<file path="src/rtl/reg_dump_reader.sv">
// -----------------------------------------------------------------------------
// reg_dump_reader
//
// Streams a contiguous, possibly wrapping range of register-file entries out
// over a valid/ready interface.  One register is read per READ cycle through a
// combinational read port. The captured word is then held in SEND until the
// consumer takes it.  At most one word is emitted every two cycles.
//
// Optional feature (macro REG_DUMP_CKSUM_EN):
//   When defined, the module keeps a mod-2^DATA_W sum of every accepted
//   register word. After the last register it appends one extra word carrying
//   that sum, with dout_addr = 0 and dout_last = 1. The last register word then
//   has dout_last = 0.
//   When undefined, no accumulator or CKSUM state is built.
//
// Ports:
//   clk         in   single clock, rising edge
//   rst         in   synchronous active-high reset
//   start       in   one-cycle dump request, honoured only when idle
//   start_addr  in   first register of the range (sampled with start)
//   end_addr    in   last register of the range (sampled with start)
//   raddr       out  register-file read address (always equals current addr)
//   rdata       in   combinational register-file read data for raddr
//   dout        out  streamed word
//   dout_addr   out  register index of dout (0 for the checksum word)
//   dout_valid  out  dout / dout_addr / dout_last are valid
//   dout_ready  in   consumer accepts the word when valid and ready are high
//   dout_last   out  final word of the dump
//   busy        out  dump in progress
//   done        out  one-cycle pulse after the final word is accepted
// -----------------------------------------------------------------------------
module reg_dump_reader #(
    parameter int ADDR_W = 5,
    parameter int DATA_W = 32
) (
    input  logic              clk,
    input  logic              rst,
    input  logic              start,
    input  logic [ADDR_W-1:0] start_addr,
    input  logic [ADDR_W-1:0] end_addr,
    output logic [ADDR_W-1:0] raddr,
    input  logic [DATA_W-1:0] rdata,
    output logic [DATA_W-1:0] dout,
    output logic [ADDR_W-1:0] dout_addr,
    output logic              dout_valid,
    input  logic              dout_ready,
    output logic              dout_last,
    output logic              busy,
    output logic              done
);

    typedef enum logic [2:0] {
        IDLE  = 3'd0,
        READ  = 3'd1,
        SEND  = 3'd2,
`ifdef REG_DUMP_CKSUM_EN
        CKSUM = 3'd4,
`endif
        DONE  = 3'd3
    } state_t;

    state_t            r_state;
    state_t            w_state_next;
    logic [ADDR_W-1:0] r_addr;
    logic [ADDR_W-1:0] w_addr_next;
    logic [ADDR_W-1:0] r_end_addr;
    logic [ADDR_W-1:0] w_end_addr_next;
    logic [DATA_W-1:0] r_dout;
    logic [DATA_W-1:0] w_dout_next;
    logic [ADDR_W-1:0] r_dout_addr;
    logic [ADDR_W-1:0] w_dout_addr_next;
    logic              r_dout_valid;
    logic              w_dout_valid_next;
    logic              r_dout_last;
    logic              w_dout_last_next;
    logic              r_busy;
    logic              w_busy_next;
    logic              r_done;
    logic              w_done_next;
    logic              w_at_end;
`ifdef REG_DUMP_CKSUM_EN
    logic [DATA_W-1:0] r_cksum;
    logic [DATA_W-1:0] w_cksum_next;
`endif

    // All outputs come straight from registers.
    assign raddr      = r_addr;
    assign dout       = r_dout;
    assign dout_addr  = r_dout_addr;
    assign dout_valid = r_dout_valid;
    assign dout_last  = r_dout_last;
    assign busy       = r_busy;
    assign done       = r_done;

    // Range termination is an address match, so a wrapping range ends naturally.
    assign w_at_end = (r_addr == r_end_addr);

    // Next-state and next-register-value logic for the dump sequencer.
    always_comb begin
        w_state_next      = r_state;
        w_addr_next       = r_addr;
        w_end_addr_next   = r_end_addr;
        w_dout_next       = r_dout;
        w_dout_addr_next  = r_dout_addr;
        w_dout_valid_next = 1'b0;
        w_dout_last_next  = 1'b0;
        w_busy_next       = r_busy;
        w_done_next       = 1'b0;
`ifdef REG_DUMP_CKSUM_EN
        w_cksum_next      = r_cksum;
`endif
        case (r_state)
            IDLE: begin
                if (start) begin
                    w_state_next    = READ;
                    w_addr_next     = start_addr;
                    w_end_addr_next = end_addr;
                    w_busy_next     = 1'b1;
`ifdef REG_DUMP_CKSUM_EN
                    w_cksum_next    = {DATA_W{1'b0}};
`endif
                end else begin
                    w_busy_next     = 1'b0;
                end
            end
            READ: begin
                // Capture the combinational read data; it appears one cycle later.
                w_state_next      = SEND;
                w_dout_next       = rdata;
                w_dout_addr_next  = r_addr;
                w_dout_valid_next = 1'b1;
`ifdef REG_DUMP_CKSUM_EN
                w_dout_last_next  = 1'b0;
`else
                w_dout_last_next  = w_at_end;
`endif
                w_busy_next       = 1'b1;
            end
            SEND: begin
                if (dout_ready) begin
`ifdef REG_DUMP_CKSUM_EN
                    w_cksum_next = r_cksum + r_dout;
`endif
                    if (w_at_end) begin
`ifdef REG_DUMP_CKSUM_EN
                        // Present the running sum, including this final word.
                        w_state_next      = CKSUM;
                        w_dout_next       = r_cksum + r_dout;
                        w_dout_addr_next  = {ADDR_W{1'b0}};
                        w_dout_valid_next = 1'b1;
                        w_dout_last_next  = 1'b1;
                        w_busy_next       = 1'b1;
`else
                        w_state_next      = DONE;
                        w_busy_next       = 1'b0;
                        w_done_next       = 1'b1;
`endif
                    end else begin
                        // Increment wraps naturally at the address width.
                        w_state_next = READ;
                        w_addr_next  = r_addr + ADDR_W'(1);
                        w_busy_next  = 1'b1;
                    end
                end else begin
                    w_dout_valid_next = 1'b1;
                    w_dout_last_next  = r_dout_last;
                    w_busy_next       = 1'b1;
                end
            end
`ifdef REG_DUMP_CKSUM_EN
            CKSUM: begin
                if (dout_ready) begin
                    w_state_next = DONE;
                    w_busy_next  = 1'b0;
                    w_done_next  = 1'b1;
                end else begin
                    w_dout_valid_next = 1'b1;
                    w_dout_last_next  = 1'b1;
                    w_busy_next       = 1'b1;
                end
            end
`endif
            DONE: begin
                w_state_next = IDLE;
                w_busy_next  = 1'b0;
            end
            default: begin
                w_state_next = IDLE;
                w_busy_next  = 1'b0;
            end
        endcase
    end

    // State and datapath registers with synchronous reset.
    always_ff @(posedge clk) begin
        if (rst) begin
            r_state      <= IDLE;
            r_addr       <= {ADDR_W{1'b0}};
            r_end_addr   <= {ADDR_W{1'b0}};
            r_dout       <= {DATA_W{1'b0}};
            r_dout_addr  <= {ADDR_W{1'b0}};
            r_dout_valid <= 1'b0;
            r_dout_last  <= 1'b0;
            r_busy       <= 1'b0;
            r_done       <= 1'b0;
`ifdef REG_DUMP_CKSUM_EN
            r_cksum      <= {DATA_W{1'b0}};
`endif
        end else begin
            r_state      <= w_state_next;
            r_addr       <= w_addr_next;
            r_end_addr   <= w_end_addr_next;
            r_dout       <= w_dout_next;
            r_dout_addr  <= w_dout_addr_next;
            r_dout_valid <= w_dout_valid_next;
            r_dout_last  <= w_dout_last_next;
            r_busy       <= w_busy_next;
            r_done       <= w_done_next;
`ifdef REG_DUMP_CKSUM_EN
            r_cksum      <= w_cksum_next;
`endif
        end
    end

endmodule

</file>
<file path="config.mk">
export PLATFORM = ihp-sg13g2
export DESIGN_NAME = reg_dump_reader
export DESIGN_NICKNAME = d
export VERILOG_FILES = /design/src/rtl/reg_dump_reader.sv
export SDC_FILE = /design/constraint.sdc
export NUM_CORES = 1
export LEC_CHECK = 0
export CAP_MARGIN = 10
export CORE_MARGIN = 22
export CORE_UTILIZATION = 35
export DETAILED_ROUTE_END_ITERATION = 16
export DONT_BUFFER_PORTS = 1
export GPL_TIMING_DRIVEN = 1
export PLACE_DENSITY = 0.61
export SLEW_MARGIN = 20
export SYNTH_ARGS = -nofsm -noshare
export SYNTH_HDL_FRONTEND = slang
export SYNTH_SLANG_ARGS = --single-unit
</file>
<file path="constraint.sdc">
create_clock -name clk -period 1 [get_ports clk]
set_input_delay 0 -clock clk [delete_from_list [all_inputs] [get_ports clk]]
set_output_delay 0 -clock clk [all_outputs]
set_load 0.02 [all_outputs]
</file>
== After elaboration in Yosys (flattened, before gate mapping) ==
Cells that the tools add are included.
Storage, ports and cells
  bits in registers: 54
  bits of input ports: 46
  logic and storage cells: 41
Operators by class
  add/subtract/negate cells: 1
  equality and inequality tests: 6
  muxes and demuxes: 17
  bitwise logic cells: 2
  reductions and logical operators: 6
Operators by type and width (count)
  5-bit 2-to-1 mux: 3
  5-bit one-hot mux with 2 select lines: 1
  3-bit one-hot mux with 3 select lines: 1
  1-bit 2-to-1 mux: 6
  3-bit 2-to-1 mux: 2
  2-bit != test (second input constant): 3
  5-bit by 1-bit adder with 5-bit output (second input constant): 1
  5-bit == test: 1
  1-bit one-hot mux with 2 select lines: 2
  2-bit AND reduction: 2
  4-bit AND reduction: 1
  3-bit by 1-bit == test with 1-bit output (second input constant): 1
  3-bit by 2-bit == test with 1-bit output (second input constant): 1
  3-bit logical NOT: 1
  1-bit one-hot mux with 3 select lines: 1
  3-bit OR reduction: 1
  2-bit 2-to-1 mux: 1
  1-bit inverter: 2
  2-bit nonzero test: 1

== Depth between registers and ports, before layout ==
Gate-level depths: netlist of the first run.
  word-level depth: 4
  mapped depth: 7

== Least setup slack after synthesis of the first run ==
Ideal clock, no wire load.
  path type: reg-to-reg
  start point: register r_addr[1] (netlist: raddr[1])
  end point: register r_addr[2] (netlist: raddr[2])
  setup time: 124 ps
  arrival: 957 ps
  required time: 876 ps
  path slack: -81 ps
  cell stages (with the launch flop): 8
  clock period less this slack: 1081 ps
  cell sequence: dfrbpq_1 > buf_16 > xor2_1 > nor4_2 > a21o_1 > buf_8 > o21ai_1 > a21oi_2
On the way
  word-level cells in the longest chain between the ends: 4
  elaborated cells between the ends (all ways): 7
RTL lines
  start: declaration: RTL line 64  | logic [ADDR_W-1:0] r_addr;
  start signal: assignment: RTL line 198  | r_addr <= {ADDR_W{1'b0}};
  start signal: assignment: RTL line 211  | r_addr <= w_addr_next;
  5-bit by 1-bit adder with 5-bit output: RTL line 161  | w_addr_next = r_addr + ADDR_W'(1);
  5-bit 2-to-1 mux: RTL line 144  | if (w_at_end) begin
  5-bit 2-to-1 mux: RTL line 140  | if (dout_ready) begin
  5-bit one-hot mux with 2 select lines: RTL line 112  | case (r_state)
Parallel ways exist; a longest one is shown, timed or not. The select of a mux whose other input is x is not followed.
A chain may end at the register's enable or synchronous reset.

== Worst setup path after layout of the first run ==
  start point: register r_state[1]
  end point: register r_busy (netlist: busy)
On the way
  word-level cells in the longest chain between the ends: 2
  elaborated cells between the ends (all ways): 4
RTL lines
  start: declaration: RTL line 62  | state_t r_state;
  start signal: assignment: RTL line 210  | r_state <= w_state_next;
  3-bit by 2-bit == test with 1-bit output, or another cell as far along: RTL line 112
  1-bit one-hot mux with 3 select lines (*): RTL line 112
  end signal: assignment: RTL line 217  | r_busy <= w_busy_next;
  end: declaration: RTL line 76  | logic r_busy;
Mark *: on every way between the ends. The rest lies on a longest branch, timed or not.

==> flow_summary.yaml, run 1 <==
sta:
  timing.final.ws_setup_ns: 0.0179
  finalCriticalPeriod_ns: 0.982
  grt_setup_unrepaired: "yes"
  min_period_over_period_pct: 98.2
  holdWs_ns: 0.0382
  setup_viol: 0
  tns_ns: 0
  clock_skew_ns: 0.00584
  drv_fanout: 1
  slew_headroom_pct: 93.1
  tightest_slew_ns: 0.172
  finalHoldViolCount: 0
  finalMaxSlewViolations: 0
  max_freq_ghz: 1.02
floorplan:
  initial_core_util_pct: 35.4
  rows: 30
  dieArea_um2: 25100
  fp.dieH_um: 158
  die_x_um: 158
  tap_cells: 0
  core_um2: 12900
  pin_count: 92
synthesis:
  synth_cell_types: 32
  yosys-mux-area-fraction_pct: 0.794
  synth-seq-cells: 53
  netlist_top_cells_area: "dfrbpq_1 (57%), nand2_1 (13%), a21oi_1 (9.7%)"
  netlist_top_cells_count: "nand2_1 (81), dfrbpq_1 (53), a21oi_1 (49)"
  syn_area_um2: 4570
  yosysWarnings: 1
  synth_top_area_cell: "dfrbpq_1"
  synth-seq-area-share_pct: 56.8
  netlist.area_leader.share_pct: 56.8
  synth-compound-area-share_pct: 14.8
  synth_area_per_cell_um2: 16.5
  yosysMostFrequentCell: "nand2_1"
  synthSimpleGateAreaFrac_pct: 20.5
  synth_xor_area_share_pct: 1.59
  syn_inst: 277
  synth_ff_type: "dfrbpq_1"
  synth_comb_area_leader: "simple AND/OR/NAND/NOR gates"
power_and_ir_drop:
  p_per_area_nw_per_um2: 736
  p_leak_nw: 457
  total_power_mw: 4.52
  vdd_drop_max_mv: 4.43
cts:
  htree_num_levels: 3
  clock-sinks: 53
  clock_path_buffers: 2
  path_clk_slew_ns: 0.05
  cts_tree: "built"
  cts_made_buffers: 9
  clock_latency_ns: 0.24
  cts_root_buf: "buf_4"
setup_path:
  start_kind: "flip-flop"
  end_kind: "flip-flop"
  cp.arrival_ns: 1.11
  cp_max_fo: 4
  crit_type: "flip-flop to flip-flop"
  required_ns: 1.13
min_path:
  min_path_type: "input pin to flip-flop"
drt:
  postRouteAntennaNets: 0
  drt_iter0_markers: 72
  metal3_length_mm: 4.52
  wl_per_cell_um: 27.0
  routed_wl_mm: 10.9
  vias: 2188
  firstDrtPassIters: 4
  wl_metal2_mm: 6.23
  vias_per_cell: 5.40
  drt_drc_violations_left: 0
  wl_metal4_um: 184
global_route:
  grt_max_degree: 56
  overflow: 0
  grt_usage_pct: 5.56
  grt_pass1_wl_mm: 14.7
  antenna_found_initial: 0
  grt_pass1_vias: 2035
layout:
  stdcell_count: 405
  area_delta_synth_final_pct: 34.2
  final_nets: 447
  fin_area_um2: 6130
  postLayoutCoreUtil_pct: 47.5
  drive_gt1_share_pct: 12.9
placement:
  place_ws_ns: -0.0388
  placed_cell_area_um2: 5060
  port_buffers: 0
  place_hpwl_mm: 7.69
  gp_congestion: 0.518
  dp.cells: 342
outcome:
  outcome: "finished, violations left"
  violations: "fanout limit"
job:
  maxCapViolations: 0
==> state kept, by name, summed over array words and instances (netlist names) <==
signal      flops
busy            1
done            1
dout           32
dout_addr       5
dout_last       1
dout_valid      1
r_end_addr      5
r_state         2
raddr           5
==> per-layer routing <==
layer / share of wire (%) / track usage, % / vias up
Metal2: 57 / 14.4 / 995
Metal1: - / - / 1161
Metal3: 41 / 8.59 / 32
Metal5: 0 / 0 / -
Metal4: 1.7 / 0 / 0
==> worst max-delay path, cell delays in order (launching register included) <==
cell	delay, ns
dfrbpq_2	0.21
buf_1	0.10
nor3_1	0.11
dlygate4sd3_1	0.39
a21o_1	0.07
==> cell usage in the layout (no fill, tap or decap), types with 3 or more instances in the layout <==
cell type	netlist	routed
nand2_1	81	80
nor2b_1	4	3
inv_1	6	9
buf_4	1	17
buf_2	1	8
a22oi_1	4	4
antennanp	0	3
tiehi	1	53
a21oi_1	49	48
xor2_1	4	4
buf_1	16	16
dfrbpq_2	0	8
buf_8	1	3
dlygate4sd3_1	0	45
nor2_1	12	11
nand2b_2	1	4
o21ai_1	15	15
dfrbpq_1	53	45
==> final cells by class <==
type,count,area [µm²]
multi-input combinational,197,1790
sequential,53,2610
inverter,6,32.7
clock inverter,3,16.3
antenna,3,16.3
timing repair buffer,81,1160
clock buffer,9,131
tie,53,385
fill,762,6770
==> repair_timing <==
item | in CTS | in global routing
endpoints found under the setup margin | 4 | 47
pin swaps | 1 | 7
gates resized for setup | 3 | 22
hold buffers | 4 | 42
endpoints found under the hold margin | 53 | 52
setup buffers | 1 | 1
cloned | 0 | 0
==> path summary, 6_finish.rpt <==
check                                           startpoint                         end  slack [ns]  cells after the start
worst max-delay path               r_state[1]$_SDFFE_PP0P_             busy$_SDFF_PP0_        0.02                      4
worst min-delay path                         start_addr[1]       raddr[1]$_SDFFE_PP0P_        0.04                      4
worst max register to register     r_state[1]$_SDFFE_PP0P_             busy$_SDFF_PP0_        0.02                      4
worst min register to register  r_end_addr[2]$_SDFFE_PP0P_  r_end_addr[2]$_SDFFE_PP0P_        0.33                      2
==> cell families (layout without fill, tap and decap cells) <==
logic type / after synthesis / in the layout
and+or+nand+nor: 118 / 118
muxes: 2 / 2
DFF: 53 / 53
AOI/OAI and AO/OA: 72 / 72
buffers and inverters: 26 / 99
other: 1 / 56
xor gates and xnor gates: 5 / 5
==> report_power, final <==
| part | internal [mW] | total [mW] | switching (mW) |
|---|---|---|---|
| clock | 0.342 | 0.826 | 0.484 |
| sequential | 3.02 | 3.12 | 0.104 |
| combinational | 0.282 | 0.570 | 0.288 |
| total | 3.64 | 4.52 | 0.876 |
(Power assumes the default switching activity.)
==> run 2, diff against run 1 <==
--- a/config.mk
+++ b/config.mk
@@ -7,12 +7,13 @@
 export LEC_CHECK = 0
 export CAP_MARGIN = 10
 export CORE_MARGIN = 22
-export CORE_UTILIZATION = 35
+export CORE_UTILIZATION = 40
 export DETAILED_ROUTE_END_ITERATION = 16
 export DONT_BUFFER_PORTS = 1
 export GPL_TIMING_DRIVEN = 1
-export PLACE_DENSITY = 0.61
+export PLACE_DENSITY = 0.6
 export SLEW_MARGIN = 20
 export SYNTH_ARGS = -nofsm -noshare
 export SYNTH_HDL_FRONTEND = slang
 export SYNTH_SLANG_ARGS = --single-unit
+export TNS_END_PERCENT = 20
==> flow_summary.yaml, run 2 (same netlist as run 1, synthesis figures left out) <==
drt:
  postRouteAntennaNets: 0
  vias_per_cell: 5.30
  routed_wl_mm: 10.1
  drt_iter0_markers: 87
  firstDrtPassIters: 4
  drt_drc_violations_left: 0
  vias: 2152
  wl_per_cell_um: 24.9
layout:
  antenna_cells: 0
  final_cell_mix: "nand2_1 (80), tiehi (53), a21oi_1 (49), dfrbpq_1 (45), dlygate4sd3_1 (44)"
  final_common_cell: "nand2_1"
  drive_gt1_share_pct: 11.1
  final_nets: 451
  multi_input_area_um2: 1760
  seqCellArea_um2: 2610
  largest_reg_flops: 32
  fillers: 648
  fin_area_um2: 6090
  stdcell_count: 406
  area_delta_synth_final_pct: 33.3
global_route:
  antenna_found_initial: 0
  globalRoutemetal4Util_pct: 0
  grt_pass1_wl_mm: 14.0
  grt_use_metal2_pct: 14.0
  grt_usage_pct: 5.76
  grt_max_degree: 56
  grt_use_metal3_pct: 9.54
  busiest_layer: "Metal2"
  overflow: 0
  grt_pass1_vias: 1973
setup_path:
  required_ns: 1.10
  crit_type: "flip-flop to flip-flop"
  r2r_start: "r_state[1]$_SDFFE_PP0P_"
  cp-endpoint: "dout[9]$_SDFFE_PP0P_"
  cp.arrival_ns: 1.09
  regToRegEndpoint: "dout[9]$_SDFFE_PP0P_"
  startpoint: "r_state[1]$_SDFFE_PP0P_"
  cp_max_fo: 7
  end_kind: "flip-flop"
  r2r_cells: 6
  r2r_slack_ns: 0.009
  start_kind: "flip-flop"
cts:
  clock_latency_ns: 0.23
  cts_tree: "built"
  path_clk_slew_ns: 0.05
  htree_num_levels: 3
  clock-sinks: 53
  cts_root_buf: "buf_4"
  cts_made_buffers: 9
  clock_path_buffers: 2
sta:
  slew_headroom_pct: 93.9
  finalMaxSlewViolations: 0
  holdWs_ns: -0.0451
  drv_fanout: 1
  grt_setup_unrepaired: "yes"
  tightest_slew_ns: 0.154
  finalCriticalPeriod_ns: 0.991
  clock_skew_ns: 0.00557
  max_freq_ghz: 1.01
  setup_viol: 0
  min_period_over_period_pct: 99.1
  finalHoldViolCount: 14
placement:
  dp.cells: 341
  port_buffers: 0
  place_hpwl_mm: 7.40
  placed_cell_area_um2: 5020
  gp_congestion: 0.519
power_and_ir_drop:
  p_per_area_nw_per_um2: 733
  vdd_drop_max_mv: 9.06
  p_leak_nw: 355
floorplan:
  tap_cells: 0
  dieArea_um2: 22800
  core_um2: 11300
  fp.dieH_um: 151
  pin_count: 92
  initial_core_util_pct: 40.5
  rows: 28
  die_x_um: 151
outcome:
  violations: "hold timing, fanout limit"
  outcome: "finished, violations left"
job:
  maxCapViolations: 0
min_path:
  worstHoldPathCells: 3
  min_path_type: "input pin to flip-flop"
  worstHoldStart: "rst"
run 2: cell types whose count changed in the layout (fill, tap and decap cells not counted), sizes merged:
cell / previous run / this run
antennanp: 3 / 0
buf: 45 / 50
dlygate4sd3: 45 / 44
run 2: worst max-delay path, stage by stage, from the launching register on:
cell and delay, ns:
dfrbpq_2 0.20, buf_1 0.08, nor2b_1 0.09, buf_4 0.14, buf_1 0.15, nand2_1 0.11
a21oi_1 0.09
run 2: layout make-up:
cell class                      instances  share of cell area [%]
Sequential cell                        53                    42.8
Multi-Input combinational cell        197                    28.8
Timing Repair Buffer                   85                    19.1
Tie cell                               53                    6.31
Clock buffer                            9                    2.14
Inverter                                6                   0.536
Clock inverter                          3                   0.268
run 2: worst min path at each step:
stage / end / slack (ns)
3_3_place_gp: dout[29]$_SDFFE_PP0P_ / 0.07
2_1_floorplan: done$_SDFF_PP0_ / 0.1
6_report: raddr[1]$_SDFFE_PP0P_ / -0.05
4_1_cts: dout[27]$_SDFFE_PP0P_ / -0.19
5_1_grt: raddr[1]$_SDFFE_PP0P_ / -0.05
3_5_place_dp: dout[27]$_SDFFE_PP0P_ / 0.07
run 2: metrics by stage:
stage	utilization [%]	total power, mW	setup WS [ns]	setup TNS (ns)
final	54.0	4.46	0.00881	0
after global routing	54.0	4.64	-0.0560	-0.163
after CTS	46.8	4.35	-0.0142	-0.0158
after detailed placement	44.5	3.54	-0.0366	-0.0822
after global placement	44.5	3.53	-0.00194	-0.00194
after floorplan	-	3.45	0.00405	0
run 2: power by group:
| group | internal [mW] | total (mW) | switching, mW |
|---|---|---|---|
| Sequential | 3.02 | 3.12 | 0.102 |
| Clock | 0.341 | 0.797 | 0.455 |
| Combinational | 0.274 | 0.548 | 0.274 |
| Total | 3.63 | 4.46 | 0.831 |
run 2: per-layer routing:
layer / up-vias / wire length, µm
Metal1: 1166 / -
Metal2: 964 / 5250
Metal3: 22 / 4660
Metal4: 0 / 180
Metal5: - / 0
run 2: what timing repair did:
action	4_1_cts	5_1_grt
endpoints found under the setup margin	17	47
pin swaps	2	6
gates resized for setup	5	14
endpoints found under the hold margin	53	52
setup buffers	5	2
hold buffers	4	42
==> run 3, diff against run 2 <==
--- a/config.mk
+++ b/config.mk
@@ -8,6 +8,7 @@
 export CAP_MARGIN = 10
 export CORE_MARGIN = 22
 export CORE_UTILIZATION = 40
+export CTS_BUF_LIST = sg13g2_buf_8
 export DETAILED_ROUTE_END_ITERATION = 16
 export DONT_BUFFER_PORTS = 1
 export GPL_TIMING_DRIVEN = 1
==> flow_summary.yaml, run 3 (same netlist as run 1, synthesis figures left out) <==
outcome:
  outcome: "finished, violations left"
  violations: "hold timing, fanout limit"
drt:
  routed_wl_mm: 10.3
  firstDrtPassIters: 4
  drt_drc_violations_left: 0
  metal3_length_mm: 4.69
  vias: 2118
  wl_per_cell_um: 25.7
  postRouteAntennaNets: 0
  vias_per_cell: 5.31
  wl_metal4_um: 63
  wl_metal2_mm: 5.50
  drt_iter0_markers: 113
setup_path:
  cp_max_fo: 7
  required_ns: 1.03
  end_kind: "flip-flop"
  cp.arrival_ns: 1.01
  start_kind: "flip-flop"
  crit_type: "flip-flop to flip-flop"
power_and_ir_drop:
  p_per_area_nw_per_um2: 800
  p_int_mw: 3.96
  switching_share_pct: 18.2
  p_leak_nw: 358
  switchingPower_mw: 0.883
  pwr-share-clk_pct: 24.4
  pwr-share-comb_pct: 11.0
  pwr-share-seq_pct: 64.7
  vdd_drop_max_mv: 7.36
job:
  maxCapViolations: 0
layout:
  drive_gt1_share_pct: 10.5
  multi_input_area_um2: 1750
  fin_area_um2: 6060
  postLayoutCoreUtil_pct: 53.7
  final_nets: 444
  area_delta_synth_final_pct: 32.5
  antenna_cells: 0
  fillers: 649
  final_common_cell: "nand2_1"
  seqCellArea_um2: 2610
  largest_reg_flops: 32
  final_cell_mix: "nand2_1 (80), tiehi (53), a21oi_1 (49), dfrbpq_1 (47), dlygate4sd3_1 (41)"
floorplan:
  die_x_um: 151
  dieArea_um2: 22800
  core_um2: 11300
  initial_core_util_pct: 40.5
  rows: 28
  fp.dieH_um: 151
  tap_cells: 0
  pin_count: 92
sta:
  finalHoldViolCount: 33
  slew_headroom_pct: 86.0
  tightest_slew_ns: 0.351
  finalCriticalPeriod_ns: 0.981
  min_period_over_period_pct: 98.1
  tns_ns: 0
  holdWs_ns: -0.0269
  max_freq_ghz: 1.02
  finalMaxSlewViolations: 0
  timing.final.ws_setup_ns: 0.0190
  drv_fanout: 2
  setup_viol: 0
  clock_skew_ns: 0.00229
  grt_setup_unrepaired: "yes"
global_route:
  grt_usage_pct: 5.75
  grt_pass1_vias: 1964
  grt_max_degree: 56
  antenna_found_initial: 0
  overflow: 0
  grt_pass1_wl_mm: 13.9
cts:
  cts_tree: "built"
  path_clk_slew_ns: 0.03
  htree_num_levels: 3
  cts_made_buffers: 9
  clock-sinks: 53
  clock_path_buffers: 2
  cts_root_buf: "buf_8"
  clock_latency_ns: 0.17
placement:
  place_hpwl_mm: 7.40
  placed_cell_area_um2: 5020
  gp_congestion: 0.519
  place_ws_ns: -0.0366
  port_buffers: 0
min_path:
  min_path_type: "input pin to flip-flop"
[run 3: changes by cell type in the layout (fill, tap and decap cells not counted)]
cell	delta
buf_8	+10
buf_4	-11
nor2b_1	-1
nor3_1	+1
buf_16	-1
nor2b_2	+1
dfrbpq_1	+2
buf_1	-3
buf_2	+1
nor3_2	-1
dfrbpq_2	-2
dlygate4sd3_1	-3
[run 3: per-stage QoR]
step	power (mW)	std cells
CTS	4.74	357
global placement	3.53	341
global route	5.03	399
detailed placement	3.54	341
finish	4.85	399
floorplan	3.45	329
[run 3: critical path, stage by stage, from the launching register on]
cell and delay (ns):
dfrbpq_2 0.20, buf_1 0.09, nor2b_2 0.06, buf_2 0.13, buf_1 0.16, nand2_1 0.11, a21oi_1 0.09
[run 3: power groups by stage]
| stage | Combinational, mW | Clock [mW] | Sequential, mW |
|---|---|---|---|
| 2_1_floorplan | 0.294 | 0 | 3.15 |
| 3_3_place_gp | 0.368 | 0 | 3.16 |
| 3_5_place_dp | 0.373 | 0 | 3.16 |
| 4_1_cts | 0.384 | 1.22 | 3.14 |
| 5_1_grt | 0.586 | 1.30 | 3.14 |
| 6_report | 0.531 | 1.18 | 3.13 |
[run 3: worst paths after layout]
kind                                                 start  cells past startpoint  slack (ns)                    endpoint
worst min register to register  r_end_addr[3]$_SDFFE_PP0P_                      2        0.32  r_end_addr[3]$_SDFFE_PP0P_
worst min-delay path                                   rst                      2       -0.03       raddr[2]$_SDFFE_PP0P_
worst max-delay path               r_state[1]$_SDFFE_PP0P_                      6        0.02        dout[9]$_SDFFE_PP0P_
worst max register to register     r_state[1]$_SDFFE_PP0P_                      6        0.02        dout[9]$_SDFFE_PP0P_
[run 3: routing by layer]
| layer | GRT usage [%] | part of all wire, % |
|---|---|---|
| Metal2 | 13.9 | 54 |
| Metal5 | 0 | 0 |
| Metal4 | 0 | 0.61 |
| Metal3 | 9.58 | 46 |
[run 3: final cells by class]
cell class / instances / share of cell area, %
sequential: 53 / 43.0
multi-input combinational: 197 / 29.0
timing repair buffer: 78 / 17.3
tie: 53 / 6.35
clock buffer: 9 / 3.51
inverter: 6 / 0.539
clock inverter: 3 / 0.270
[run 3: timing repair]
action,CTS,global route
pin swaps,2,8
cloned,0,0
endpoints found under the hold margin,51,51
endpoints found under the setup margin,15,47
setup buffers,3,1
hold buffers,1,41
gates resized for setup,4,13
